===== src/rtl/alu_exec_stage.sv =====
`timescale 1ns/1ps
// alu_exec_stage: execute-stage ALU (AND/OR/ADD/SUB with zero/overflow flags)
// feeding an in-order result buffer with valid/ready on both sides.
// Illegal control codes produce a zero result tagged illegal and are counted.
module alu_exec_stage #(
    parameter int unsigned XLEN  = 32,
    parameter int unsigned DEPTH = 2,
    parameter int unsigned TAGW  = 5
) (
    input  logic            clk,
    input  logic            rst,
    input  logic            flush,
    input  logic            in_valid,
    output logic            in_ready,
    input  logic [3:0]      alu_ctrl,
    input  logic [XLEN-1:0] op_a,
    input  logic [XLEN-1:0] op_b,
    input  logic [TAGW-1:0] in_tag,
    output logic            out_valid,
    input  logic            out_ready,
    output logic [XLEN-1:0] result,
    output logic            zero,
    output logic            overflow,
    output logic            illegal,
    output logic [TAGW-1:0] out_tag,
    output logic [7:0]      illegal_count
);

    typedef enum logic [3:0] {
        OP_AND = 4'b0000,
        OP_OR  = 4'b0001,
        OP_ADD = 4'b0010,
        OP_SUB = 4'b0110
    } alu_op_e;

    localparam int unsigned PW = (DEPTH > 1) ? $clog2(DEPTH) : 1;
    localparam int unsigned CW = $clog2(DEPTH + 1);
    localparam int unsigned EW = XLEN + 3 + TAGW;
    localparam logic [CW-1:0] FULL = CW'(DEPTH);

    logic [XLEN-1:0] sum;
    logic [XLEN-1:0] diff;
    logic [XLEN-1:0] calc_res;
    logic            calc_zero;
    logic            calc_ovf;
    logic            calc_ill;
    logic [EW-1:0]   entry;
    logic [EW-1:0]   head;

    logic [EW-1:0]   mem [DEPTH];
    logic [PW-1:0]   wptr;
    logic [PW-1:0]   rptr;
    logic [CW-1:0]   count;
    logic            push;
    logic            pop;

    assign sum  = op_a + op_b;
    assign diff = op_a - op_b;

    // Combinational ALU result and flags for the bundle currently presented
    always_comb begin
        calc_res = '0;
        calc_ovf = 1'b0;
        calc_ill = 1'b0;
        case (alu_ctrl)
            OP_AND: calc_res = op_a & op_b;
            OP_OR:  calc_res = op_a | op_b;
            OP_ADD: begin
                calc_res = sum;
                calc_ovf = (op_a[XLEN-1] == op_b[XLEN-1]) && (sum[XLEN-1] != op_a[XLEN-1]);
            end
            OP_SUB: begin
                calc_res = diff;
                calc_ovf = (op_a[XLEN-1] != op_b[XLEN-1]) && (diff[XLEN-1] != op_a[XLEN-1]);
            end
            default: calc_ill = 1'b1;
        endcase
        calc_zero = !calc_ill && (calc_res == '0);
    end

    assign entry = {calc_res, calc_zero, calc_ovf, calc_ill, in_tag};

    // Ready comes only from registered occupancy, never from out_ready
    assign in_ready  = !rst && !flush && (count < FULL);
    assign out_valid = (count != '0);
    assign push      = in_valid && in_ready;
    assign pop       = out_valid && out_ready;

    // Head entry is forced to zero when the buffer is empty
    assign head = out_valid ? mem[rptr] : '0;
    assign {result, zero, overflow, illegal, out_tag} = head;

    // Entry storage; only occupied slots are ever observed, so no reset needed
    always_ff @(posedge clk) begin
        if (push) begin
            mem[wptr] <= entry;
        end
    end

    // Pointers and occupancy; flush overrides any concurrent pop
    always_ff @(posedge clk or posedge rst) begin
        if (rst) begin
            wptr  <= '0;
            rptr  <= '0;
            count <= '0;
        end else if (flush) begin
            wptr  <= '0;
            rptr  <= '0;
            count <= '0;
        end else begin
            if (push) begin
                wptr <= wptr + PW'(1);
            end
            if (pop) begin
                rptr <= rptr + PW'(1);
            end
            case ({push, pop})
                2'b10:   count <= count + CW'(1);
                2'b01:   count <= count - CW'(1);
                default: count <= count;
            endcase
        end
    end

    // Saturating count of accepted illegal operations; survives flush
    always_ff @(posedge clk or posedge rst) begin
        if (rst) begin
            illegal_count <= '0;
        end else if (push && calc_ill && (illegal_count != 8'hFF)) begin
            illegal_count <= illegal_count + 8'd1;
        end
    end

endmodule


===== config.mk =====
export PLATFORM = ihp-sg13g2
export DESIGN_NAME = alu_exec_stage
export DESIGN_NICKNAME = d
export VERILOG_FILES = /design/src/rtl/alu_exec_stage.sv
export SDC_FILE = /design/constraint.sdc
export NUM_CORES = 1
export LEC_CHECK = 0
export BUFFER_PORTS_ARGS = -buffer_cell sg13g2_buf_2
export CAP_MARGIN = 15
export CORE_ASPECT_RATIO = 0.5
export CORE_UTILIZATION = 52
export DETAILED_ROUTE_END_ITERATION = 6
export PLACE_DENSITY = 0.68
export SLEW_MARGIN = 30
export SYNTH_ARGS = -nofsm -noshare
export SYNTH_HDL_FRONTEND = slang
export SYNTH_SLANG_ARGS = --single-unit

===== constraint.sdc =====
create_clock -name clk -period 4.1 [get_ports clk]
set_input_delay 1.025 -clock clk [delete_from_list [all_inputs] [get_ports clk]]
set_output_delay 1.025 -clock clk [all_outputs]
set_load 0.01 [all_outputs]

==> Yosys cells after proc, flatten, opt, wreduce, memory -nomap -nowiden <==
Memory sizes are Yosys's and may differ from the RTL's.
Index checks and enable logic that the tools add are counted.
{ "classes": {"n_addsub": 7, "magnitude_cmp": 1, "eq_ne": 10, "n_mux": 12, "n_bitwise": 2, "n_reduce_logical": 18} }
{ "op_table": {"columns": ["operator", "n"], "rows": [
  ["32-bit case mux with 4 select lines", 1],
  ["40-bit 2-to-1 mux", 1],
  ["32-bit adder", 1],
  ["32-bit bitwise AND", 1],
  ["32-bit logical NOT", 1],
  ["32-bit bitwise OR", 1],
  ["32-bit subtractor", 1],
  ["1-bit logical AND", 9],
  ["8-bit by 1-bit adder with 8-bit output (second input constant)", 1],
  ["8-bit != test (second input constant)", 1],
  ["1-bit 2-to-1 mux", 7],
  ["2-bit nonzero test", 3],
  ["4-bit by 1-bit == test with 1-bit output (second input constant)", 1],
  ["4-bit by 2-bit == test with 1-bit output (second input constant)", 1],
  ["4-bit by 3-bit == test with 1-bit output (second input constant)", 1],
  ["4-bit logical NOT", 1],
  ["2-bit case mux with 2 select lines", 1],
  ["4-bit OR reduction", 1],
  ["1-bit != test", 3],
  ["3-bit nonzero test", 1],
  ["1-bit adder (second input constant)", 2],
  ["2-bit by 1-bit adder with 2-bit output (second input constant)", 1],
  ["2-bit by 1-bit == test with 1-bit output (second input constant)", 1],
  ["2-bit == test (second input constant)", 1],
  ["6 further kinds", 7]
]} }
{ "totals": {"reg_bits": 12, "ramBits": 80, "input_bits": 78, "output_inout_bits": 50, "wordCells": 55, "memories": 1} }
{ "mem_list": {"columns": ["name", "words", "word_bits", "rd", "rd_ports_with_merged_regs", "write_ports", "line_no", "rtl"], "rows": [
  ["mem", 2, 40, 1, 0, 1, "50", "logic [EW-1:0] mem [DEPTH];"]
]} }

==> Logic depth before layout (Yosys ltp) <==
Gate-level depths: netlist of the first run.
{ "logic_depth": {"ltp_word": 7, "mapped_depth": 20, "depth_no_buf": 15} }

==> Worst setup path before layout of the first run <==
Ideal clock, no wire load.
{ "synth_path": {"path_kind": "input to register", "from": "input port op_b[4]", "to": "memory mem[0][7] (netlist bit)", "setup_ns": 0.118, "arrival_ns": 3.564, "required_ns": 3.982, "setup_slack_ns": 0.418, "cell_stages": 19, "cell_sequence": "buf_4 -> nand2b_1 -> a221oi_1 -> nor3_1 -> or4_1 -> and3_1 -> buf_4 -> a221oi_1 -> buf_4 -> nor4_2 -> or3_1 -> buf_4 -> a221oi_1 -> a22oi_1 -> or3_1 -> a221oi_1 -> and4_1 -> and4_1 -> mux2_1"} }
{ "synth_between": {"elab_chain_cells": 4} }
{ "synth_rtl": {"columns": ["element", "line_no", "rtl"], "rows": [
  ["start, declared", "17", "input logic [XLEN-1:0] op_b,"],
  ["32-bit subtractor (tied with other cells)", "58", "assign diff = op_a - op_b;"],
  ["32-bit case mux with 4 select lines *", "65", "case (alu_ctrl)"],
  ["32-bit logical NOT *", "78", "calc_zero = !calc_ill && (calc_res == '0);"],
  ["1-bit logical AND *", "78", null],
  ["end, declared", "50", null]
]} }
Mark *: on every way between the ends. The rest lies on a longest branch, timed or not.

==> Worst setup path in the final report of the first run <==
{ "layout_path": {"from": "input port op_b[10]", "to": "memory mem[1][7] (netlist bit)"} }
The elaborated chain is that of the path after synthesis.

==> impl_metrics.env, run 1 <==
export IMPL_cp_start_kind="input pin"
export IMPL_die_w_um=292
export IMPL_rows=33
export IMPL_worstMarginPinSlew_ps=582
export IMPL_setup_viol=0
export IMPL_diodes=0
export IMPL_min_from="mem[0][6]"
export IMPL_clock_skew_ps=9.34
export IMPL_synth_top_cells_by_area="dfrbpq_1, o21ai_1, nand2_1"
export IMPL_overflow=0
export IMPL_yosys_warnings=1
export IMPL_fin_util=0.609
export IMPL_die_y_um=163
export IMPL_routabilityCongestion=0.498
export IMPL_worstReg2RegStart="count[1]"
export IMPL_cts_resized=0
export IMPL_cts_hold_buf=0
export IMPL_synth_top_area_share=0.263
export IMPL_cts_tree="done"
export IMPL_ys_flop_type="dfrbpq_1"
export IMPL_critPathBufInv=2
export IMPL_final_max_slew_violation_count=0
export IMPL_hold_depth=2
export IMPL_antenna_found_initial=0
export IMPL_viasPerCell=6.39
export IMPL_violations="fanout limit"
export IMPL_final_cells=1641
export IMPL_vias=10500
export IMPL_reg2regPathDepth=7
export IMPL_hp_class="reg -> reg"
export IMPL_n_tap_cell=0
export IMPL_cts_setup_buffers=0
export IMPL_r2r_end="mem[0][7]"
export IMPL_root_buffer="buf_8"
export IMPL_dieArea_um2=47600
export IMPL_finalHoldViolCount=0
export IMPL_synthToLayoutAreaGrowth_pct=13.7
export IMPL_dp_hpwl_um=34100
export IMPL_drive_gt1_frac=0.0926
export IMPL_reg2reg_setup_slack_ps=2510
export IMPL_numCtsBuffers=17
export IMPL_drcViolationCount=0
export IMPL_seq_area_frac_synth=0.263
export IMPL_grt_max_degree=17
export IMPL_clk_latency_ps=300
export IMPL_syn_inst=1419
export IMPL_cpMostUsedCell="a221oi_1"
export IMPL_cp_max_fo=8
export IMPL_rsz0062_at_grt="no"
export IMPL_outcome="complete, but fails checks"
export IMPL_relSlewSlack=0.768
export IMPL_p_per_area_nw_per_um2=151
export IMPL_dp_cells=1620
export IMPL_cts_buffer_depth=2
export IMPL_initial_utilization=0.536
export IMPL_worst_path_max_delay_cell="a221oi_1"
export IMPL_ys_ff_latch=92
export IMPL_clk_pin_slew_worst_paths_ps=30
export IMPL_fillers=1799
export IMPL_irDropWorstVdd_mv=4.77
export IMPL_drtPass1Iterations=5
export IMPL_core_um2=32000
export IMPL_crit_chain="buf_2 -> xnor2_1 -> nand3_1 -> nor4_2 -> o21ai_1 -> and3_1 -> a221oi_1 -> nor4_2 -> or3_1 -> a221oi_1 -> buf_1 -> a22oi_1 -> nor4_1 -> nor4_1 -> a221oi_1 -> and4_1 -> mux2_1"
export IMPL_path_delay_family="simple AND/OR/NAND/NOR gates"
export IMPL_clock_sinks=92
export IMPL_metal2_length_um=20600
export IMPL_fmax_mhz=263
export IMPL_grt_pass1_vias=10200
export IMPL_drv_cap=0
export IMPL_ant_nets=0
export IMPL_synth_top_cells_by_count="nand2_1, o21ai_1, a21oi_1"
export IMPL_cp_data_arrival_time_ps=3990
export IMPL_ios=128
export IMPL_finalCritPeriodShare=0.927
export IMPL_drv_fanout=1
export IMPL_nNetsFinal=1717
export IMPL_cp_required_ps=4290
export IMPL_power_leakage_nw=872
export IMPL_max_stage_delay_ps=370
export IMPL_yosysTopAreaCell="dfrbpq_1"
export IMPL_grt_pass1_wl_um=65300
export IMPL_holdPathEnd="mem[0][6]"
export IMPL_drtIter0Drc=890
export IMPL_syn_cell_area_um2=17100
export IMPL_routed_wl_metal3_um=18700
export IMPL_totalWireLength_um=41300
export IMPL_final_setup_tns_ps=0
export IMPL_port_buffers=127
export IMPL_yosysMostFrequentCell="nand2_1"
export IMPL_path_class="in -> reg"
export IMPL_syn_area_per_cell_um2=12.1
export IMPL_grt_usage=0.113
export IMPL_wl_metal4_um=1980
export IMPL_post_drt_wl_per_cell_um=25.2
export IMPL_htreeDepth=4
export IMPL_fin_crit_ps=3800
export IMPL_synth_cell_types=34
export IMPL_endpoint_kind="register"
worst min-delay path, delay by kind of cell (launching register included):
family             cells  cell delay, ps
DFF                    1             180
and+or+nand+nor        1              40
AOI/OAI and AO/OA      1              40
metal layers:
| metal | up-vias | share of wire | track usage |
|---|---|---|---|
| Metal5 | - | 0.00053 | 0 |
| Metal4 | 9 | 0.048 | 0.00148 |
| Metal3 | 413 | 0.45 | 0.183 |
| Metal2 | 4674 | 0.50 | 0.280 |
| Metal1 | 5383 | - | - |
stage by stage:
stage	power, W	setup WS (ps)	hold WS, ps	instance area (um^2)
after floorplan	0.00191	418	263	17700
after global placement	0.00207	141	271	18700
after detailed placement	0.00209	65.2	276	18700
after CTS	0.00295	377	284	19500
after global routing	0.00308	95.2	297	19500
final	0.00295	298	281	19500
state kept, by name, summed over array words and instances, names as in the netlist:
name	flops
count	2
wptr	1
rptr	1
mem	80
illegal_count	8
final cells by class:
cell class                 instances  area, um^2  share of cell area
multi-input combinational       1143       11300               0.578
sequential                        92        4510               0.231
timing repair buffer             256        2090               0.108
clock buffer                      17         749              0.0385
tie                               80         581              0.0298
inverter                          49         269              0.0138
clock inverter                     4        21.8             0.00112
cells in the final DEF, fill, tap and decap left out, types with 34 or more instances in the layout:
master	instances
a21o_1	34
a21oi_1	114
a221oi_1	44
buf_1	126
buf_2	130
dfrbpq_1	92
inv_1	52
mux2_1	43
nand2_1	199
nand2b_1	81
nand3_1	58
nor2_1	103
nor3_1	49
o21ai_1	168
tiehi	80
power breakdown:
part | total (W) | switching, W | internal, W
clock | 0.000859 | 0.000271 | 0.000587
combinational | 0.000634 | 0.000374 | 0.000259
sequential | 0.00145 | 0.0000526 | 0.00140
total | 0.00295 | 0.000698 | 0.00225
logic make-up after synthesis:
logic type	share of synthesized area
AND/OR/NAND/NOR	0.337
AO/OA/AOI/OAI	0.232
buffers and inverters	0.0795
flip-flops	0.263
XOR/XNOR	0.0424
multiplexers	0.0456
other	0.000424
worst max-delay path by stage:
stage	slack (ps)	startpoint	depth (start not counted)	end
after global placement	140	op_b[0]	18	mem[1][7]
after CTS	380	op_b[10]	16	mem[1][7]
after detailed placement	70	op_b[10]	16	mem[1][7]
after floorplan	420	op_b[4]	19	mem[0][7]
final	300	op_b[10]	17	mem[1][7]
after global routing	100	op_a[4]	18	mem[1][7]
Power figures use the tool's default switching activity.
==> run 2: changes to the inputs <==
--- a/config.mk
+++ b/config.mk
@@ -12,2 +12,3 @@
 export DETAILED_ROUTE_END_ITERATION = 6
+export GPL_TIMING_DRIVEN = 0
 export PLACE_DENSITY = 0.68
--- a/constraint.sdc
+++ b/constraint.sdc
@@ -3,2 +3,2 @@
 set_output_delay 1.025 -clock clk [all_outputs]
-set_load 0.01 [all_outputs]
+set_load 0.1 [all_outputs]
==> impl_metrics.env, run 2 (same netlist as run 1, synthesis figures left out) <==
export IMPL_outcome="complete, but fails checks"
export IMPL_violations="fanout limit"
export IMPL_n_tap_cell=0
export IMPL_clk_pin_slew_worst_paths_ps=30
export IMPL_htreeDepth=4
export IMPL_dieArea_um2=47600
export IMPL_relSlewSlack=0.787
export IMPL_path_depth=19
export IMPL_grt_pass1_wl_um=71400
export IMPL_max_stage_delay_ps=450
export IMPL_drtIter0Drc=991
export IMPL_top_register="mem"
export IMPL_synthToLayoutAreaGrowth_pct=16.9
export IMPL_drcViolationCount=0
export IMPL_hp_class="reg -> reg"
export IMPL_fmax_mhz=251
export IMPL_setup_viol=0
export IMPL_nNetsFinal=1782
export IMPL_clk_latency_ps=290
export IMPL_root_buffer="buf_8"
export IMPL_post_drt_wl_per_cell_um=27.3
export IMPL_fin_util=0.626
export IMPL_dp_hpwl_um=37900
export IMPL_hold_depth=2
export IMPL_die_w_um=292
export IMPL_finalHoldViolCount=0
export IMPL_power_leakage_nw=825
export IMPL_worstMarginPinSlew_ps=534
export IMPL_drv_cap=0
export IMPL_diodes=0
export IMPL_path_delay_family="simple AND/OR/NAND/NOR gates"
export IMPL_overflow=0
export IMPL_ios=128
export IMPL_final_common_cell="buf_1"
export IMPL_final_cells=1706
export IMPL_cp_data_arrival_time_ps=4150
export IMPL_antenna_found_initial=0
export IMPL_reg2regPathDepth=10
export IMPL_drtPass1Iterations=5
export IMPL_reg2reg_setup_slack_ps=2370
export IMPL_worst_path_max_delay_cell="a221oi_1"
export IMPL_clock_skew_ps=6.51
export IMPL_ant_nets=0
export IMPL_port_buffers=79
export IMPL_rows=33
export IMPL_totalWireLength_um=46600
export IMPL_holdWs_ps=283
export IMPL_finalCritPeriodShare=0.971
export IMPL_cts_buffer_depth=2
export IMPL_vias=11000
export IMPL_endpoint_kind="register"
export IMPL_critPathBufInv=4
export IMPL_cp_start_kind="input pin"
export IMPL_largest_reg_flops=80
export IMPL_cpMostUsedCell="buf_4"
export IMPL_cp_required_ps=4270
export IMPL_grt_usage=0.126
export IMPL_path_class="in -> reg"
export IMPL_grt_pass1_vias=10500
export IMPL_die_y_um=163
export IMPL_cp_max_fo=8
export IMPL_final_max_slew_violation_count=0
export IMPL_mostFrequentLayoutCells="buf_1, nand2_1, o21ai_1"
export IMPL_rsz0062_at_grt="no"
export IMPL_grt_max_degree=17
export IMPL_dp_cells=1665
export IMPL_initial_utilization=0.536
export IMPL_crit_chain="buf_4 -> buf_1 -> nor2b_2 -> o21ai_1 -> a21o_1 -> o21ai_1 -> and3_1 -> buf_4 -> a221oi_1 -> buf_4 -> nor2_1 -> mux2_1 -> a221oi_1 -> nand2_1 -> nor3_1 -> nand4_1 -> nor3_1 -> and4_2 -> mux2_1"
export IMPL_numCtsBuffers=17
export IMPL_drv_fanout=1
export IMPL_routabilityCongestion=0.490
export IMPL_p_per_area_nw_per_um2=154
export IMPL_core_um2=32000
export IMPL_fin_crit_ps=3980
export IMPL_clock_sinks=92
export IMPL_largestRegisters="mem x80, illegal_count x8, count x2"
export IMPL_cts_tree="done"
export IMPL_irDropWorstVdd_mv=5.79
export IMPL_viasPerCell=6.47
export IMPL_drive_gt1_frac=0.0780
-- run 2: cell types whose count changed in the layout (fill, tap and decap cells not counted), sizes merged --
cell  delta
buf     +65
-- run 2: where the power goes --
part	internal, W	switching, W	total, W
Clock	0.000586	0.000275	0.000862
Sequential	0.00140	0.0000511	0.00145
Combinational	0.000272	0.000505	0.000777
Total	0.00226	0.000831	0.00309
-- run 2: path summary, 6_finish.rpt --
kind | from | end
hold reg to reg | mem[0][30] | mem[0][30]
setup / recovery | op_b[0] | mem[0][7]
hold / removal | mem[0][30] | mem[0][30]
min in group asynchronous | rst | illegal_count[7]
max in group asynchronous | rst | illegal_count[1]
setup reg to reg | count[1] | mem[0][36]
-- run 2: metrics by stage --
| stage | cell area [um^2] | setup TNS (ps) | power (W) | worst slack, ps |
|---|---|---|---|---|
| final | 20000 | 0 | 0.00309 | 120 |
| after detailed placement | 19100 | -1750 | 0.00222 | -512 |
| after CTS | 19800 | 0 | 0.00308 | 18.5 |
| after floorplan | 17700 | 0 | 0.00202 | 418 |
| after global placement | 18400 | -581 | 0.00217 | -291 |
| after global routing | 20000 | 0 | 0.00322 | 2.73 |
-- run 2: area by class of cell --
class	count	area, um^2
plain buffers	134	1090
clock buffers	17	749
clock inverters	4	21.8
fillers	1848	11900
inverters	49	269
multi-input cells	1143	11300
flip-flops and latches	92	4510
tie cells	80	581
repair buffers	187	1520
-- run 2: worst register-to-register path, stage by stage, from the launching register on --
cell and delay, ps:
dfrbpq_1 190, nor3_1 180, and2_1 130, buf_1 100, nand2b_1 60, buf_1 90, buf_1 130, buf_1 240
buf_1 160, buf_1 180, o21ai_1 130
-- run 2: per-layer routing --
layer   GRT usage  wire length [um]  up-vias
Metal5          0                82        -
Metal4    0.00407              2830       15
Metal3      0.201             20800      476
Metal2      0.311             22900     5010
Metal1          -                 -     5534
-- run 2: timing repair --
action,in CTS,in global routing
setup buffers,2,18
hold buffers,0,0
resized for setup,0,7
setup endpoints to repair,2,9
pin swaps,3,10
==> run 3: changes to the inputs <==
Settings changed: ABC_AREA set to 1, GPL_ROUTABILITY_DRIVEN set to 0, PLACE_DENSITY 0.68 to 0.7.
==> impl_metrics.env, run 3 <==
export IMPL_endpoint_kind="register"
export IMPL_hp_class="reg -> reg"
export IMPL_cts_buffer_depth=2
export IMPL_initial_utilization=0.540
export IMPL_path_delay_family="simple AND/OR/NAND/NOR gates"
export IMPL_clk_pin_slew_worst_paths_ps=30
export IMPL_die_y_um=149
export IMPL_cp_data_arrival_time_ps=4070
export IMPL_cp_max_fo=4
export IMPL_ant_nets=0
export IMPL_cts_tree="done"
export IMPL_setup_viol=0
export IMPL_reg2reg_setup_slack_ps=2270
export IMPL_core_um2=24800
export IMPL_clock_sinks=92
export IMPL_vias=7937
export IMPL_synth_top_cells_by_count="nand2_1, nor2_1, inv_1"
export IMPL_totalWireLength_um=31900
export IMPL_finalPower_w=0.00445
export IMPL_synth_compound_area_frac=0.175
export IMPL_synth_comb_area_leader="simple AND/OR/NAND/NOR gates"
export IMPL_yosysTopAreaCell="dfrbpq_1"
export IMPL_outcome="complete, but fails checks"
export IMPL_synth_top_cells_by_area="dfrbpq_1, nand2_1, nor2_1"
export IMPL_cpMostUsedCell="nand2_2"
export IMPL_cp_start_kind="input pin"
export IMPL_worst_path_max_delay_cell="xnor2_1"
export IMPL_finalHoldViolCount=0
export IMPL_ios=128
export IMPL_cts_hold_buf=0
export IMPL_grt_max_degree=17
export IMPL_yosysMostFrequentCell="nand2_1"
export IMPL_numCtsBuffers=17
export IMPL_path_class="in -> reg"
export IMPL_htreeDepth=4
export IMPL_power_leakage_nw=598
export IMPL_die_w_um=262
export IMPL_largestRegisters="mem x80, illegal_count x8, count x2"
export IMPL_routed_wl_metal3_um=13800
export IMPL_dp_hpwl_um=25700
export IMPL_relSlewSlack=0.803
export IMPL_largest_reg_flops=80
export IMPL_fillers=1323
export IMPL_diodes=0
export IMPL_port_buffers=126
export IMPL_drcViolationCount=0
export IMPL_fin_crit_ps=3890
export IMPL_wl_metal4_um=1270
export IMPL_grt_usage=0.107
export IMPL_ys_ff_latch=92
export IMPL_overflow=0
export IMPL_ys_flop_type="dfrbpq_1"
export IMPL_nNetsFinal=1494
export IMPL_viasPerCell=5.60
export IMPL_final_setup_tns_ps=0
export IMPL_n_tap_cell=0
export IMPL_synth_cell_types=32
export IMPL_irDropWorstVdd_mv=9.85
export IMPL_cp_required_ps=4280
export IMPL_drv_cap=0
export IMPL_drv_fanout=1
export IMPL_drive_gt1_frac=0.188
export IMPL_syn_area_per_cell_um2=12.2
export IMPL_place_area_um2=15400
export IMPL_critPathBufInv=1
export IMPL_clk_latency_ps=300
export IMPL_max_stage_delay_ps=170
export IMPL_cp_startpoint="op_a[1]"
export IMPL_drtIter0Drc=406
export IMPL_root_buffer="buf_8"
export IMPL_antenna_found_initial=0
export IMPL_synthToLayoutAreaGrowth_pct=25.0
export IMPL_worstReg2RegStart="count[1]"
export IMPL_top_register="mem"
export IMPL_mostFrequentLayoutCells="nor2_1, inv_1, nand2_1"
export IMPL_worstMarginPinSlew_ps=494
export IMPL_seq_area_frac_synth=0.336
export IMPL_fin_util=0.675
export IMPL_final_max_slew_violation_count=0
export IMPL_metal2_length_um=16800
export IMPL_rsz0062_at_grt="yes"
export IMPL_grt_pass1_vias=7791
export IMPL_p_per_area_nw_per_um2=265
export IMPL_rows=29
export IMPL_final_common_cell="nor2_1"
export IMPL_syn_cell_area_um2=13400
export IMPL_yosys_area_share_simple=0.338
export IMPL_min_from="illegal_count[4]"
export IMPL_clock_skew_ps=7.30
export IMPL_post_drt_wl_per_cell_um=22.5
export IMPL_drtPass1Iterations=5
export IMPL_synth_top_area_share=0.336
export IMPL_fmax_mhz=257
export IMPL_syn_inst=1100
export IMPL_grt_pass1_wl_um=49500
export IMPL_final_area_um2=16800
export IMPL_synthMuxAreaShare=0.0354
export IMPL_violations="fanout limit"
export IMPL_synth_xor_area_frac=0.0227
export IMPL_finalCritPeriodShare=0.949
export IMPL_dieArea_um2=38900
export IMPL_yosys_warnings=1
run 3: changes by cell type in the layout (fill, tap and decap cells not counted), sizes merged, moves of 41 or more:
cell / delta
nand2b: -54
o21ai: -86
buf: -62
nor3: -41
nor2: +50
inv: +96
run 3: area by class of cell:
cell class                      count  area [um^2]  area share
Clock inverter                      4         21.8     0.00130
Sequential cell                    92         4510       0.269
Buffer                             41          446      0.0266
Tie cell                           80          581      0.0346
Multi-Input combinational cell    821         7750       0.462
Timing Repair Buffer              218         1920       0.114
Clock buffer                       17          749      0.0447
Inverter                          145          800      0.0477
run 3: power by group:
part | switching (W) | internal [W]
clock | 0.000273 | 0.000586
sequential | 0.000100 | 0.00170
combinational | 0.00133 | 0.000456
run 3: worst paths after layout:
| kind | cells after the start | end |
|---|---|---|
| worst max register to register | 11 | mem[1][18] |
| worst min-delay path | 1 | illegal_count[4] |
| min in group asynchronous | 3 | illegal_count[6] |
| worst min register to register | 1 | illegal_count[4] |
| worst max-delay path | 49 | mem[0][7] |
| max in group asynchronous | 3 | rptr |
run 3: what timing repair did:
item,in CTS,in global routing
cloned,0,0
endpoints found under the hold margin,0,0
setup endpoints to repair,2,11
setup buffers,0,49
gates resized for setup,1,31
pin swaps,0,17
run 3: through the flow:
stage                     std cells  setup WS, ps  hold slack (ps)
final                          1418           211              290
after global routing           1418         -80.8              303
after CTS                      1369          46.2              291
after detailed placement       1348          -372              280
after global placement         1305          -195              275
after floorplan                1179           467              268
run 3: per-layer routing:
metal   track usage  vias up  part of all wire
Metal5            0        -           0.00013
Metal4      0.00504        4             0.040
Metal3        0.174      219              0.43
Metal2        0.259     3478              0.53
Metal1            -     4236                 -
run 3: cell families (layout without fill, tap and decap cells):
kind of cell / Yosys count / count (layout)
xor+xnor: 21 / 21
compound gates: 237 / 237
mux: 26 / 26
simple gates: 537 / 537
buf+inv: 186 / 425
other cells: 1 / 80
flops: 92 / 92
